## config.mk

```make
export PLATFORM = ihp-sg13g2
export DESIGN_NAME = enigma_cmd_decoder
export DESIGN_NICKNAME = d
export VERILOG_FILES = /design/src/rtl/enigma_pkg.sv /design/src/rtl/enigma_cmd_decoder_letter_fifo.sv /design/src/rtl/enigma_cmd_decoder.sv
export SDC_FILE = /design/constraint.sdc
export NUM_CORES = 1
export LEC_CHECK = 0
export BUFFER_PORTS_ARGS = -buffer_cell sg13g2_buf_2
export CAP_MARGIN = 20
export CORE_ASPECT_RATIO = 1.5
export CORE_UTILIZATION = 40
export CTS_CLUSTER_DIAMETER = 120
export CTS_CLUSTER_SIZE = 8
export DETAILED_ROUTE_END_ITERATION = 7
export GPL_TIMING_DRIVEN = 0
export PLACE_DENSITY_LB_ADDON = 0.05
export SLEW_MARGIN = 10
export SYNTH_ARGS = -nofsm -noshare
export SYNTH_HDL_FRONTEND = slang
export SYNTH_SLANG_ARGS = --single-unit
```

## constraint.sdc

```tcl
create_clock -name clk_in -period 2.4 [get_ports clk_in]
set_input_delay 0.48 -clock clk_in [delete_from_list [all_inputs] [get_ports clk_in]]
set_output_delay 0.48 -clock clk_in [all_outputs]
set_load 0.005 [all_outputs]
```

## src/rtl/enigma_pkg.sv

```systemverilog
// Shared types for the Enigma command front end: opcodes, error codes, FSM states.
package enigma_pkg;
  localparam int ALPHABET_SIZE = 26;

  typedef enum logic [1:0] {
    OP_INIT   = 2'b00,
    OP_SEL    = 2'b01,
    OP_LETTER = 2'b10,
    OP_FLUSH  = 2'b11
  } opcode_e;

  typedef enum logic [1:0] {
    ERR_NONE  = 2'b00,
    ERR_FULL  = 2'b01,
    ERR_BUSY  = 2'b10,
    ERR_RANGE = 2'b11
  } err_e;

  typedef enum logic [1:0] {
    S_IDLE  = 2'b00,
    S_DRAIN = 2'b01,
    S_CFG   = 2'b10
  } state_e;

  function automatic logic out_of_alpha(input logic [31:0] v);
    return v >= 32'(ALPHABET_SIZE);
  endfunction
endpackage

```

## src/rtl/enigma_cmd_decoder_letter_fifo.sv

```systemverilog
// First-word fall-through letter FIFO with flush; a push into a full FIFO is
// accepted only when a pop happens in the same cycle.
module letter_fifo #(
  parameter  int DEPTH = 8,
  parameter  int WIDTH = 5,
  localparam int AW    = $clog2(DEPTH),
  localparam int CW    = AW + 1
) (
  input  logic             clk_in,
  input  logic             rst_in,
  input  logic             i_push,
  input  logic             i_pop,
  input  logic             i_flush,
  input  logic [WIDTH-1:0] i_wdata,
  output logic [WIDTH-1:0] o_rdata,
  output logic             o_full,
  output logic             o_empty,
  output logic [CW-1:0]    o_count
);
  logic [WIDTH-1:0] r_mem [DEPTH];
  logic [AW-1:0]    r_wr, r_rd;
  logic [CW-1:0]    r_cnt;
  logic             w_do_push, w_do_pop;

  assign o_empty   = (r_cnt == '0);
  assign o_full    = (r_cnt == CW'(DEPTH));
  assign o_count   = r_cnt;
  assign o_rdata   = r_mem[r_rd];
  assign w_do_pop  = i_pop & ~o_empty;
  assign w_do_push = i_push & (~o_full | w_do_pop);

  // Pointers wrap naturally since DEPTH is a power of two.
  always_ff @(posedge clk_in) begin
    if (rst_in || i_flush) begin
      r_wr  <= '0;
      r_rd  <= '0;
      r_cnt <= '0;
    end else begin
      if (w_do_push) r_wr <= r_wr + AW'(1);
      if (w_do_pop)  r_rd <= r_rd + AW'(1);
      r_cnt <= r_cnt + CW'(w_do_push) - CW'(w_do_pop);
    end
  end

  always_ff @(posedge clk_in) begin
    if (w_do_push && !i_flush) r_mem[r_wr] <= i_wdata;
  end
endmodule

```

## src/rtl/enigma_cmd_decoder.sv

```systemverilog
// Switch/button command decoder feeding the Enigma core over ready/valid.
// Optional ENIGMA_LETTER_CHECK_EN rejects letters/positions outside A..Z (err 11).
module enigma_cmd_decoder
  import enigma_pkg::*;
#(
  parameter  int NUM_ROTORS = 3,
  parameter  int ROTOR_ID_W = 3,
  parameter  int LETTER_W   = 5,
  parameter  int FIFO_DEPTH = 8,
  localparam int SEL_W      = NUM_ROTORS * ROTOR_ID_W,
  localparam int INIT_W     = NUM_ROTORS * LETTER_W,
  localparam int DATA_W     = (INIT_W > SEL_W) ? INIT_W : SEL_W,
  localparam int CMD_W      = DATA_W + 2,
  localparam int CNT_W      = $clog2(FIFO_DEPTH) + 1
) (
  input  logic              clk_in,
  input  logic              rst_in,
  input  logic              data_valid_in,
  input  logic [CMD_W-1:0]  sw,
  output logic [SEL_W-1:0]  rotor_select_out,
  output logic [INIT_W-1:0] rotor_initial_out,
  output logic              cfg_valid_out,
  input  logic              cfg_ready_in,
  output logic [LETTER_W-1:0] char_out,
  output logic              letter_valid_out,
  input  logic              letter_ready_in,
  output logic [CNT_W-1:0]  fifo_count_out,
  output logic              busy_out,
  output logic              err_out,
  output logic [1:0]        err_code_out
);
  state_e              r_state, w_next;
  logic                r_prev;
  logic [SEL_W-1:0]    r_sel;
  logic [INIT_W-1:0]   r_init;
  logic                r_err;
  logic [1:0]          r_err_code;
  logic                w_strobe, w_pop, w_push, w_flush, w_ld_init, w_ld_sel;
  logic                w_err, w_range_bad, w_full, w_empty;
  err_e                w_err_code;
  opcode_e             w_op;
  logic [DATA_W-1:0]   w_payload;
  logic [LETTER_W-1:0] w_head;

  assign w_strobe  = data_valid_in & ~r_prev;
  assign w_op      = opcode_e'(sw[CMD_W-1:CMD_W-2]);
  assign w_payload = sw[DATA_W-1:0];
  assign w_pop     = letter_valid_out & letter_ready_in;

  letter_fifo #(.DEPTH(FIFO_DEPTH), .WIDTH(LETTER_W)) u_fifo (
    .clk_in  (clk_in),
    .rst_in  (rst_in),
    .i_push  (w_push),
    .i_pop   (w_pop),
    .i_flush (w_flush),
    .i_wdata (w_payload[LETTER_W-1:0]),
    .o_rdata (w_head),
    .o_full  (w_full),
    .o_empty (w_empty),
    .o_count (fifo_count_out)
  );

`ifdef ENIGMA_LETTER_CHECK_EN
  always_comb begin
    w_range_bad = 1'b0;
    if (w_op == OP_LETTER) w_range_bad = out_of_alpha(32'(w_payload));
    else if (w_op == OP_INIT)
      for (int i = 0; i < NUM_ROTORS; i++)
        if (out_of_alpha(32'(w_payload[i*LETTER_W +: LETTER_W]))) w_range_bad = 1'b1;
  end
`else
  assign w_range_bad = 1'b0;
`endif

  // Flush is always honoured; every other command needs S_IDLE.
  always_comb begin
    w_push = 1'b0; w_flush = 1'b0; w_ld_init = 1'b0; w_ld_sel = 1'b0;
    w_err = 1'b0; w_err_code = ERR_NONE;
    if (w_strobe) begin
      if (w_op == OP_FLUSH) w_flush = 1'b1;
      else if (r_state != S_IDLE) begin w_err = 1'b1; w_err_code = ERR_BUSY; end
      else if (w_range_bad) begin w_err = 1'b1; w_err_code = ERR_RANGE; end
      else if (w_op == OP_LETTER && w_full && !w_pop) begin w_err = 1'b1; w_err_code = ERR_FULL; end
      else begin
        w_ld_init = (w_op == OP_INIT);
        w_ld_sel  = (w_op == OP_SEL);
        w_push    = (w_op == OP_LETTER);
      end
    end
  end

  always_ff @(posedge clk_in) begin
    if (rst_in) r_state <= S_IDLE;
    else        r_state <= w_next;
  end

  always_comb begin
    w_next = r_state;
    case (r_state)
      S_IDLE:  if (w_ld_init || w_ld_sel) w_next = S_DRAIN;
      S_DRAIN: if (w_empty || w_flush)    w_next = S_CFG;
      S_CFG:   if (cfg_ready_in)          w_next = S_IDLE;
      default: w_next = S_IDLE;
    endcase
  end

  always_comb begin
    cfg_valid_out    = (r_state == S_CFG);
    busy_out         = (r_state != S_IDLE);
    letter_valid_out = !w_empty && (r_state != S_CFG);
    char_out         = w_empty ? '0 : w_head;
  end

  always_ff @(posedge clk_in) begin
    if (rst_in) begin
      r_prev     <= 1'b0;
      r_sel      <= '0;
      r_init     <= '0;
      r_err      <= 1'b0;
      r_err_code <= '0;
    end else begin
      r_prev <= data_valid_in;
      r_err  <= w_err;
      if (w_err)     r_err_code <= w_err_code;
      if (w_ld_init) r_init     <= w_payload[INIT_W-1:0];
      if (w_ld_sel)  r_sel      <= w_payload[SEL_W-1:0];
    end
  end

  assign rotor_select_out  = r_sel;
  assign rotor_initial_out = r_init;
  assign err_out           = r_err;
  assign err_code_out      = r_err_code;
endmodule
```

-- Yosys cells after proc, flatten, opt, wreduce, memory -nomap -nowiden
Memories as Yosys holds them, arrays and structs flattened. A register that Yosys moved wholly into a read port is not among the register bits.
Index checks and enable logic that the tools add are counted.
- memories kept: 1
- register bits after elaboration: 40
- word-level logic and storage cells: 78
- memory bits (writable): 40
- memory list (memory ; words ; bits a word ; read ports ; clocked after Yosys merged registers in ; write ports ; RTL line ; text):
    u_fifo.r_mem ; 8 ; 5 ; 1 ; 1 ; 1 ; enigma_cmd_decoder_letter_fifo.sv:20 ; logic [WIDTH-1:0] r_mem [DEPTH];
- equality and inequality tests: 10
- reductions and logical operators: 15
- add/sub/neg operators: 4
- muxes and demuxes: 31
- bitwise operators: 8
- operators by type and width (cell ; count):
    $mux W1 ; 21
    $mux W2 ; 6
    $add A3 B1 Y3 const B ; 2
    $eq A2 B2 Y1 const B ; 3
    $mux W3 ; 2
    $ne A2 B2 Y1 const B ; 3
    $pmux W2 S3 ; 1
    $mux W5 ; 1
    $add A4 B1 Y4 ; 1
    $and A1 B1 Y1 ; 4
    $eq A2 B1 Y1 const B ; 2
    $eq A4 B4 Y1 const B ; 1
    $logic_and A1 B1 Y1 ; 4
    $logic_not A2 Y1 ; 2
    $logic_not A4 Y1 ; 1
    $sub A4 B1 Y4 ; 1
    $logic_not A1 Y1 ; 3
    $logic_or A1 B1 Y1 ; 3
    $not A1 Y1 ; 3
    $reduce_and A3 Y1 ; 1
    $ne A2 B1 Y1 const B ; 1
    $reduce_bool A2 Y1 ; 1
    $or A1 B1 Y1 ; 1

-- Depth between registers and ports, before layout
Gate-level depths: netlist of the first run.
- word-level depth: 14
- gate-level depth with buffers: 7

-- By module
A second synthesis of the first run with hierarchy kept.
- cell total of the unflattened synthesis: 344
- area, all modules: 7210.4 µm²
- by module, submodules not included (module ; seq. area each (µm²) ; cells an instance ; instances ; area each (µm²)):
    letter_fifo ; 2596.4 ; 188 ; 1 ; 4633.9
    enigma_cmd_decoder ; 1469.7 ; 156 ; 1 ; 2576.4

-- Worst setup path after synthesis of the first run
Ideal clock, no wire load.
- path type: input to register
- start point: input sw[15]
- end point: memory u_fifo.r_mem[5][0]
- setup time: 0.122 ns
- arrival time: 1.311 ns
- cell stages on the path: 6
- data required time: 2.278 ns
- path slack: 0.967 ns
- cells stage by stage: nand2b_1 nor3_2 o21ai_1 buf_4 nor4_2 mux2_1
- cells in the longest elaborated chain, start to end: 11
- elaborated cells on any way between the ends: 15
- classes of those cells: eq/ne (2); mux (8); bitwise (1); reduce/logical (4)
- RTL lines (element ; RTL line ; text):
    start: declaration ; enigma_cmd_decoder.sv:19 ; input logic [CMD_W-1:0] sw,
    $eq A2 B2 Y1 ; enigma_cmd_decoder.sv:83, enigma_cmd_decoder.sv:87 ;
    $logic_and A1 B1 Y1 (2 in a row) ; enigma_cmd_decoder.sv:83 ; else if (w_op == OP_LETTER && w_full && !w_pop) begin w_err = 1'b1; w_err_code = ERR_FULL; end
    $mux W1 ; enigma_cmd_decoder.sv:83 ;
    $mux W1 ; enigma_cmd_decoder.sv:81 ; else if (r_state != S_IDLE) begin w_err = 1'b1; w_err_code = ERR_BUSY; end
    $mux W1 ; enigma_cmd_decoder.sv:80 ; if (w_op == OP_FLUSH) w_flush = 1'b1;
    $mux W1 ; enigma_cmd_decoder.sv:79 ; if (w_strobe) begin
    $and A1 B1 Y1 ; enigma_cmd_decoder_letter_fifo.sv:30 ; assign w_do_push = i_push & (~o_full | w_do_pop);
    $logic_and A1 B1 Y1 (*) ; enigma_cmd_decoder_letter_fifo.sv:46 ; if (w_do_push && !i_flush) r_mem[r_wr] <= i_wdata;
    $mux W1 (*) ; enigma_cmd_decoder_letter_fifo.sv:46 ;
    $mux W1 (implied by the code) (*) ; enigma_cmd_decoder_letter_fifo.sv:46 ;
    end: declaration ; enigma_cmd_decoder_letter_fifo.sv:20 ;
Mark *: on every way between the ends. The rest lies on a longest branch, timed or not.

==> results of run 1 <==
-- sequential cells by signal, indices dropped and copies added (netlist names), named ones only --
signal,flops
err_code_out,2
err_out,1
r_prev,1
r_state,2
rotor_initial_out,15
rotor_select_out,9
u_fifo.o_count,4
u_fifo.r_mem,40
u_fifo.r_rd,3
u_fifo.r_wr,3
-- worst max-delay path, delay by kind of cell (launching register included) --
kind                   cells  cell delay [ps]
AND/OR/NAND/NOR            1               50
flip-flops                 1              170
buffers and inverters      3              670
multiplexers               1              350
AO/OA/AOI/OAI              1               60
-- final cells by class --
type,count,area share (%)
Multi-Input combinational cell,225,30.1
Clock buffer,17,8.17
Inverter,7,0.415
Tie cell,83,6.57
Clock inverter,13,0.771
Buffer,22,2.71
Timing Repair Buffer,74,6.94
Sequential cell,83,44.3
-- worst max path at each step --
stage          cells after the start  slack, ps                            to  startpoint
2_1_floorplan                      6        970  u_fifo.r_mem[5][0]$_DFFE_PP_      sw[15]
3_5_place_dp                       8        400  u_fifo.r_mem[1][0]$_DFFE_PP_      sw[15]
5_1_grt                            6        230                   char_out[1]        flop
3_3_place_gp                       7        580  u_fifo.r_mem[1][1]$_DFFE_PP_      sw[15]
6_report                           6        320                   char_out[1]        flop
4_1_cts                            6        270                   char_out[1]        flop
-- metrics by stage --
| stage | hold WS (ps) | setup slack, ps | power, mW | cells | instance area (µm²) |
|---|---|---|---|---|---|
| 2_1_floorplan | 258 | 967 | 2.12 | 420 | 7720 |
| 6_report | 290 | 324 | 3.65 | 524 | 9180 |
| 3_3_place_gp | 282 | 577 | 2.19 | 475 | 8220 |
| 5_1_grt | 304 | 231 | 3.76 | 524 | 9180 |
| 4_1_cts | 286 | 273 | 3.68 | 524 | 9180 |
| 3_5_place_dp | 279 | 395 | 2.20 | 494 | 8360 |
-- report_power, final --
group | total (mW) | switching [mW] | internal (mW)
clock | 1.47 | 0.452 | 1.01
combinational | 0.206 | 0.106 | 0.0995
sequential | 1.98 | 0.0228 | 1.95
total | 3.65 | 0.581 | 3.07
-- cells in the mapped netlist (5+ instances only) --
cell type  number  share of area [%]
mux2_1         40                 10
nor4_2          6                1.8
nand2b_1        9                1.1
mux4_1         10                5.3
buf_4           9                1.8
buf_1           8               0.82
dfrbpq_1       83                 57
nand4_1         5               0.76
nor3_1          5               0.64
inv_1           7               0.53
nor2_1         15                1.5
a21oi_1        35                4.5
nand2_1        57                5.8
-- routing by layer --
layer | global-route usage (%) | wire, µm | vias to the layer above
Metal5 | 0 | 0 | -
Metal1 | - | - | 1536
Metal3 | 9.97 | 5480 | 26
Metal4 | 0 | 211 | 0
Metal2 | 17.9 | 7850 | 1288
-- cells in the final DEF, fill, tap and decap left out --
cell type   n
nor2b_1     4
nor3_2      2
buf_8       2
nor2b_2     2
nor4_1      4
nand3_1     4
buf_16     16
buf_2      59
nor4_2      6
nor2_1     15
and2_1      4
mux4_1     10
xnor2_1     4
nand4_1     5
or3_2       1
a221oi_1    1
mux2_1     40
a21oi_1    35
mux2_2      1
nand2b_2    1
xor2_1      3
buf_1      27
nand2_1    57
inv_1      20
nor3_1      5
a21oi_2     1
nand2b_1    9
tiehi      83
dfrbpq_1   83
or4_1       1
or2_1       2
a21o_1      1
buf_4       9
o21ai_1     4
a22oi_1     3
-- logic make-up (layout without fill, tap and decap cells) --
group | Yosys count | in the layout | share of synthesized area, %
flops | 83 | 83 | 57.1
mux | 51 | 51 | 15.8
other cells | 1 | 83 | 0.102
xor+xnor | 7 | 7 | 1.43
buf+inv | 29 | 133 | 4.02
compound gates | 45 | 45 | 6.01
simple gates | 122 | 122 | 15.5
==> impl_metrics.env, run 1 <==
export IMPL_powerDensity_nw_per_um2=397
export IMPL_via_per_inst=5.44
export IMPL_routed_wl_um=13500
export IMPL_dp_hpwl_um=10800
export IMPL_violations="max-fanout violations"
export IMPL_grt_max_degree=17
export IMPL_insertion_delay_ps=300
export IMPL_yosysUniqueCellTypes=34
export IMPL_r2r_setup_slack_ps=710
export IMPL_cts_sinks=83
export IMPL_hold_buffers=0
export IMPL_drtAntennaViolNets=0
export IMPL_worstMarginPinSlew_ps=443
export IMPL_rr_endpoint="u_fifo.r_mem[1][4]$_DFFE_PP_"
export IMPL_cts_setup_buffers=0
export IMPL_grt_pass1_wl_um=20700
export IMPL_track_usage_pct=6.77
export IMPL_cp_end_kind="output port"
export IMPL_slowest_delay_ps=410
export IMPL_dieArea_um2=28600
export IMPL_r2r_cells=8
export IMPL_fmax_ghz=0.482
export IMPL_start_util_pct=41.4
export IMPL_finalCriticalPeriod_ps=2080
export IMPL_die_h_um=198
export IMPL_setup_viol=0
export IMPL_status="finished, violations left"
export IMPL_min_from="r_state[1]$_SDFFE_PP0P_"
export IMPL_path_cells="buf_1 > buf_1 > mux4_1 > nand2_1 > a21oi_1 > buf_2"
export IMPL_required_ps=1920
export IMPL_finalCritPeriodShare_pct=86.5
export IMPL_hold_end="r_state[0]$_SDFFE_PP0P_"
export IMPL_fin_setup_tns_ps=0
export IMPL_num_antenna_cells=0
export IMPL_ir_drop_v=0.00314
export IMPL_drive_gt1_share_pct=19.1
export IMPL_n_tap_cell=0
export IMPL_cellLeakagePower_nw=555
export IMPL_worstPathMaxFanout=8
export IMPL_cpMostUsedCell="buf_1"
export IMPL_fin_nets=535
export IMPL_yosysWarnings=1
export IMPL_dr_pass1_iters=4
export IMPL_rsz0062_at_grt="no"
export IMPL_h_tree_depth=4
export IMPL_wl_per_cell_um=25.8
export IMPL_multi_input_area_um2=2760
export IMPL_slew_limit_headroom_pct=82.3
export IMPL_clk_path_buf_depth=2
export IMPL_globalplace_congestion=0.531
export IMPL_register_area_um2=4070
export IMPL_cap_violations=0
export IMPL_grt_ovfl_total=0
export IMPL_hold_viol_final=0
export IMPL_fin_skew_ps=12.5
export IMPL_area_growth_pct=28.8
export IMPL_avgSynthCellArea_um2=21.1
export IMPL_root_buffer="buf_8"
export IMPL_drc=0
export IMPL_rows=42
export IMPL_ys_seq_elements=83
export IMPL_cts_tree="done"
export IMPL_die_w_um=144
export IMPL_postLayoutCoreUtil_pct=53.3
export IMPL_n_fill_cell=966
export IMPL_clk_pin_slew_ps=30
export IMPL_startpoint_type="flop"
export IMPL_hold_class="reg -> reg"
export IMPL_core_area_um2=17200
export IMPL_cts_inserted_buffers=17
export IMPL_syn_area_um2=7120
export IMPL_ctsResizeCount=0
export IMPL_regToRegStartpoint="r_state[0]$_SDFFE_PP0P_"
export IMPL_portBuffers=55
export IMPL_grt_pass1_vias=2971
export IMPL_num_io_pins=61
export IMPL_drv_fanout=1
export IMPL_hold_depth=1
export IMPL_arrival_ps=1600
export IMPL_critPathKind="reg -> out"
export IMPL_seq_area_frac_synth_pct=57.1
export IMPL_antenna_found_initial=0
export IMPL_vias=2850
export IMPL_synthCells=338
export IMPL_finalMaxSlewViolations=0
export IMPL_ys_flop_type="dfrbpq_1"
export IMPL_crit_path_top_delay_cell="buf_1"
export IMPL_drtIter0Drc=94
Note: power is estimated with default switching activity, not from simulation.
==> run 2: changes to the inputs <==
--- a/config.mk
+++ b/config.mk
@@ -11,8 +11,9 @@
 export CORE_UTILIZATION = 40
 export CTS_CLUSTER_DIAMETER = 120
-export CTS_CLUSTER_SIZE = 8
+export CTS_CLUSTER_SIZE = 7
 export DETAILED_ROUTE_END_ITERATION = 7
 export GPL_TIMING_DRIVEN = 0
 export PLACE_DENSITY_LB_ADDON = 0.05
+export RECOVER_POWER = 100
 export SLEW_MARGIN = 10
 export SYNTH_ARGS = -nofsm -noshare
==> constraint.sdc (replaced) <==
create_clock -name clk_in -period 2.4 [get_ports clk_in]
set_input_delay 0.48 -clock clk_in [delete_from_list [all_inputs] [get_ports clk_in]]
set_output_delay 0.48 -clock clk_in [all_outputs]
set_load 0.01 [all_outputs]
==> impl_metrics.env, run 2 (synthesis gave the netlist of run 1 again) <==
export IMPL_start_util_pct=41.4
export IMPL_slew_limit_headroom_pct=75.5
export IMPL_place_area_um2=8360
export IMPL_whs_ps=288
export IMPL_drtAntennaViolNets=0
export IMPL_hold_viol_final=0
export IMPL_rsz0062_at_grt="no"
export IMPL_drc=0
export IMPL_die_h_um=198
export IMPL_ctsResizeCount=0
export IMPL_grtUsagemetal3_pct=9.97
export IMPL_final_cell_mix="83 x dfrbpq_1, 83 x tiehi, 71 x buf_1"
export IMPL_clk_path_buf_depth=2
export IMPL_fmax_ghz=0.469
export IMPL_portBuffers=55
export IMPL_grt_pass1_wl_um=20700
export IMPL_fin_setup_tns_ps=0
export IMPL_status="finished, violations left"
export IMPL_grt_ovfl_total=0
export IMPL_cts_sinks=83
export IMPL_dieArea_um2=28600
export IMPL_root_buffer="buf_8"
export IMPL_globalplace_congestion=0.531
export IMPL_regMostFlops="u_fifo.r_mem"
export IMPL_fin_skew_ps=12.2
export IMPL_clk_pin_slew_ps=30
export IMPL_cap_violations=0
export IMPL_antenna_found_initial=0
export IMPL_cp_end_kind="flop"
export IMPL_cts_tree="done"
export IMPL_worstPathMaxFanout=8
export IMPL_drtIter0Drc=85
export IMPL_grt_max_degree=17
export IMPL_largest_reg_flops=40
export IMPL_required_ps=2580
export IMPL_powerDensity_nw_per_um2=403
export IMPL_cts_inserted_buffers=17
export IMPL_fin_nets=535
export IMPL_track_usage_pct=6.77
export IMPL_busiest_layer="Metal2"
export IMPL_setup_viol=0
export IMPL_use_metal2_pct=17.9
export IMPL_power_mw=3.64
export IMPL_ir_drop_v=0.00382
export IMPL_vias=2850
export IMPL_num_antenna_cells=0
export IMPL_insertion_delay_ps=300
export IMPL_drv_fanout=1
export IMPL_drive_gt1_share_pct=9.35
export IMPL_use_metal4_pct=0
export IMPL_wl_per_cell_um=25.8
export IMPL_n_tap_cell=0
export IMPL_hold_buffers=0
export IMPL_routed_wl_um=13500
export IMPL_num_io_pins=61
export IMPL_finalMaxSlewViolations=0
export IMPL_hold_class="reg -> reg"
export IMPL_startpoint_type="flop"
export IMPL_dp_cells=494
export IMPL_area_growth_pct=27.1
export IMPL_arrival_ps=2310
export IMPL_violations="max-fanout violations"
export IMPL_cts_setup_buffers=0
export IMPL_core_area_um2=17200
export IMPL_dp_hpwl_um=10800
export IMPL_layout_cells_non_filler=524
export IMPL_cellLeakagePower_nw=557
export IMPL_die_w_um=144
export IMPL_finalInstanceArea_um2=9050
export IMPL_dr_pass1_iters=4
export IMPL_finalCriticalPeriod_ps=2130
export IMPL_critPathKind="reg -> reg"
export IMPL_finalCritPeriodShare_pct=88.8
export IMPL_h_tree_depth=4
export IMPL_grt_pass1_vias=2971
export IMPL_n_fill_cell=981
export IMPL_worstMarginPinSlew_ps=614
export IMPL_via_per_inst=5.44
export IMPL_rows=42
-- run 2: cell types whose count changed in the layout (fill, tap and decap cells not counted), sizes merged --
cell / before / now
buf: 113 / 112
dlygate4sd2: 0 / 1
-- run 2: per-layer routing --
layer,vias up,routed length (µm)
Metal1,1537,-
Metal3,20,5500
Metal2,1293,7900
Metal4,0,126
Metal5,-,0
-- run 2: final cells by class --
cell class / instances / area, µm² / area share [%]
timing repair buffer: 74 / 564 / 6.23
clock buffer: 17 / 749 / 8.28
inverter: 7 / 38.1 / 0.421
sequential: 83 / 4070 / 44.9
multi-input combinational: 225 / 2730 / 30.1
buffer: 22 / 236 / 2.61
tie: 83 / 602 / 6.65
clock inverter: 13 / 70.8 / 0.782
-- run 2: path summary, 6_finish.rpt --
check | from | to | slack, ps | depth (start not counted)
setup reg to reg | r_state[0]$_SDFFE_PP0P_ | u_fifo.r_mem[3][3]$_DFFE_PP_ | 270 | 8
hold reg to reg | r_state[1]$_SDFFE_PP0P_ | r_state[0]$_SDFFE_PP0P_ | 290 | 1
setup / recovery | r_state[0]$_SDFFE_PP0P_ | u_fifo.r_mem[3][3]$_DFFE_PP_ | 270 | 8
hold / removal | r_state[1]$_SDFFE_PP0P_ | r_state[0]$_SDFFE_PP0P_ | 290 | 1
-- run 2: critical path: stages (launching register included) --
cell and delay [ps]:
dfrbpq_1 210, or2_1 120, buf_1 140, nor3_1 240, o21ai_1 80, dlygate4sd2_1 240
buf_1 180, nor3_1 530, mux2_1 270
-- run 2: metrics by stage --
step,utilization [%],setup WS (ps)
floorplan,-,967
global placement,47.7,577
detailed placement,48.5,395
CTS,53.3,266
global route,52.6,125
finish,52.6,268
-- run 2: power breakdown --
part / total [mW] / switching (mW) / internal (mW)
clock: 1.47 / 0.452 / 1.01
sequential: 1.98 / 0.0223 / 1.95
combinational: 0.202 / 0.110 / 0.0918
total: 3.64 / 0.585 / 3.06
==> run 3: changes to the inputs <==
- SKIP_CTS_REPAIR_TIMING: unset -> 1
- SYNTH_HIERARCHICAL: unset -> 1
==> impl_metrics.env, run 3 <==
export IMPL_status="finished, violations left"
export IMPL_violations="max-fanout violations"
export IMPL_drtIter0Drc=105
export IMPL_drive_gt1_share_pct=12.4
export IMPL_drtAntennaViolNets=0
export IMPL_r2r_cells=14
export IMPL_synth_top_area_share_pct=56.4
export IMPL_fin_nets=544
export IMPL_hold_depth=2
export IMPL_ir_drop_v=0.00478
export IMPL_h_tree_depth=4
export IMPL_rsz0062_at_grt="no"
export IMPL_wl_per_cell_um=24.1
export IMPL_rr_endpoint="u_fifo/r_mem[5][1]$_DFFE_PP_"
export IMPL_grt_max_degree=17
export IMPL_worstPathMaxFanout=8
export IMPL_num_io_pins=61
export IMPL_seq_area_frac_synth_pct=56.4
export IMPL_avgSynthCellArea_um2=21.0
export IMPL_globalplace_congestion=0.506
export IMPL_area_growth_pct=27.1
export IMPL_regMostFlops="u_fifo/r_mem"
export IMPL_cts_tree="done"
export IMPL_start_util_pct=40.7
export IMPL_startpoint_type="flop"
export IMPL_dieArea_um2=28800
export IMPL_n_fill_cell=1015
export IMPL_preCtsSetupSlack_ps=51.3
export IMPL_register_area_um2=4070
export IMPL_finalMaxSlewViolations=0
export IMPL_setup_viol=0
export IMPL_vias=2836
export IMPL_finalCriticalPeriod_ps=2230
export IMPL_ys_seq_elements=83
export IMPL_cap_violations=0
export IMPL_ys_flop_type="dfrbpq_1"
export IMPL_num_antenna_cells=0
export IMPL_dp_hpwl_um=9910
export IMPL_regToRegStartpoint="u_fifo/o_count[0]$_SDFF_PP0_"
export IMPL_root_buffer="buf_8"
export IMPL_fin_skew_ps=4.41
export IMPL_dr_pass1_iters=4
export IMPL_finalCritPeriodShare_pct=93.0
export IMPL_min_from="rotor_initial_out[12]$_SDFFE_PP0P_"
export IMPL_portBuffers=60
export IMPL_critPathKind="reg -> reg"
export IMPL_setup_ws_ps=168
export IMPL_antenna_found_initial=0
export IMPL_n_tap_cell=0
export IMPL_final_cell_mix="83 x dfrbpq_1, 83 x tiehi, 67 x buf_1"
export IMPL_clk_pin_slew_ps=30
export IMPL_cts_inserted_buffers=17
export IMPL_powerDensity_nw_per_um2=394
export IMPL_r2r_setup_slack_ps=170
export IMPL_drv_fanout=1
export IMPL_arrival_ps=2400
export IMPL_drc=0
export IMPL_routed_wl_um=12900
export IMPL_die_h_um=199
export IMPL_fmax_ghz=0.448
export IMPL_hold_end="rotor_initial_out[12]$_SDFFE_PP0P_"
export IMPL_required_ps=2570
export IMPL_hold_viol_final=0
export IMPL_slew_limit_headroom_pct=80.8
export IMPL_core_area_um2=17700
export IMPL_synth_area_top_cells="dfrbpq_1 56%, mux2_1 8.8%, mux4_1 5.3%"
export IMPL_via_per_inst=5.32
export IMPL_synthCells=344
export IMPL_cts_sinks=83
export IMPL_rows=43
export IMPL_insertion_delay_ps=290
export IMPL_yosysWarnings=4
export IMPL_largest_reg_flops=40
export IMPL_yosys_area_top_type="dfrbpq_1"
export IMPL_die_w_um=145
export IMPL_syn_area_um2=7210
export IMPL_synthMostInstantiatedCell="dfrbpq_1"
export IMPL_clk_path_buf_depth=2
export IMPL_cellLeakagePower_nw=582
export IMPL_track_usage_pct=6.46
export IMPL_fin_setup_tns_ps=0
export IMPL_hold_class="reg -> reg"
export IMPL_cp_end_kind="flop"
export IMPL_yosysUniqueCellTypes=35
export IMPL_worstMarginPinSlew_ps=482
export IMPL_multi_input_area_um2=2830
export IMPL_grt_pass1_wl_um=20600
export IMPL_grt_ovfl_total=0
export IMPL_synth_common_cells="83 x dfrbpq_1, 47 x nand2_1, 36 x a21oi_1, 35 x mux2_1, 17 x nand2b_1"
export IMPL_grt_pass1_vias=3199
## run 3: changes by cell type after synthesis, sizes merged, moves of 3 or more
cell | previous run | this run
inv | 7 | 10
and3 | 0 | 3
nor4 | 10 | 2
nor3 | 7 | 4
nand2b | 10 | 18
mux2 | 41 | 45
nand2 | 57 | 49
nor2b | 6 | 12
buf | 22 | 19
## run 3: final cells by class
cell class | instances | share of cell area, %
multi-input cells | 230 | 30.9
clock inverters | 13 | 0.772
repair buffers | 78 | 6.59
flip-flops and latches | 83 | 44.4
plain buffers | 19 | 2.06
clock buffers | 17 | 8.17
tie cells | 83 | 6.57
inverters | 10 | 0.594
## run 3: worst max path at each step
stage,from,cells past startpoint,slack (ps),end
6_report,u_fifo/o_count[0]$_SDFF_PP0_,14,170,u_fifo/r_mem[5][1]$_DFFE_PP_
5_1_grt,u_fifo/o_count[0]$_SDFF_PP0_,14,20,u_fifo/r_mem[1][3]$_DFFE_PP_
4_1_cts,u_fifo/o_count[0]$_SDFF_PP0_,13,30,u_fifo/r_mem[3][2]$_DFFE_PP_
3_5_place_dp,u_fifo/o_count[0]$_SDFF_PP0_,13,50,u_fifo/r_mem[7][4]$_DFFE_PP_
3_3_place_gp,u_fifo/o_count[2]$_SDFF_PP0_,10,310,u_fifo/r_mem[3][4]$_DFFE_PP_
2_1_floorplan,u_fifo/o_count[0]$_SDFF_PP0_,12,690,u_fifo/r_mem[2][0]$_DFFE_PP_
## run 3: per-stage QoR
| stage | cell area (µm²) | instances | total power, mW | utilization [%] | hold WS (ps) |
|---|---|---|---|---|---|
| floorplan | 7800 | 425 | 2.10 | - | 260 |
| global route | 9170 | 533 | 3.72 | 51.8 | 312 |
| finish | 9170 | 533 | 3.61 | 51.8 | 295 |
| CTS | 9290 | 533 | 3.65 | 52.5 | 300 |
| global placement | 8340 | 485 | 2.16 | 47.1 | 285 |
| detailed placement | 8470 | 503 | 2.17 | 47.8 | 291 |
## run 3: worst max-delay path, stage by stage, from the launching register on
cell and delay (ps):
dfrbpq_1 190, buf_8 80, buf_1 130, or4_1 240
inv_1 90, buf_1 230, nor2b_1 90, and2_1 100
buf_8 80, buf_1 130, nor2b_1 170, a21oi_1 170
nand3_1 80, buf_2 140, mux2_1 180
## run 3: per-layer routing
| layer | GRT usage (%) | wire length [µm] | vias to the layer above |
|---|---|---|---|
| Metal5 | 0 | 0 | - |
| Metal2 | 16.3 | 7060 | 1267 |
| Metal4 | 0 | 52 | 0 |
| Metal1 | - | - | 1546 |
| Metal3 | 10.3 | 5740 | 23 |
## run 3: kinds of logic (layout without fill, tap and decap cells)
| family | after synthesis | in the layout | synth area share (%) |
|---|---|---|---|
| simple gates | 122 | 122 | 14.9 |
| flops | 83 | 83 | 56.4 |
| mux | 55 | 55 | 16.9 |
| compound gates | 45 | 45 | 6.09 |
| buf+inv | 29 | 137 | 3.98 |
| xor+xnor | 8 | 8 | 1.61 |
| other cells | 2 | 83 | 0.201 |
## run 3: power by group
group / switching [mW] / total, mW / internal [mW]
sequential: 0.0184 / 1.96 / 1.94
clock: 0.459 / 1.47 / 1.01
combinational: 0.0849 / 0.183 / 0.0977
total: 0.562 / 3.61 / 3.05
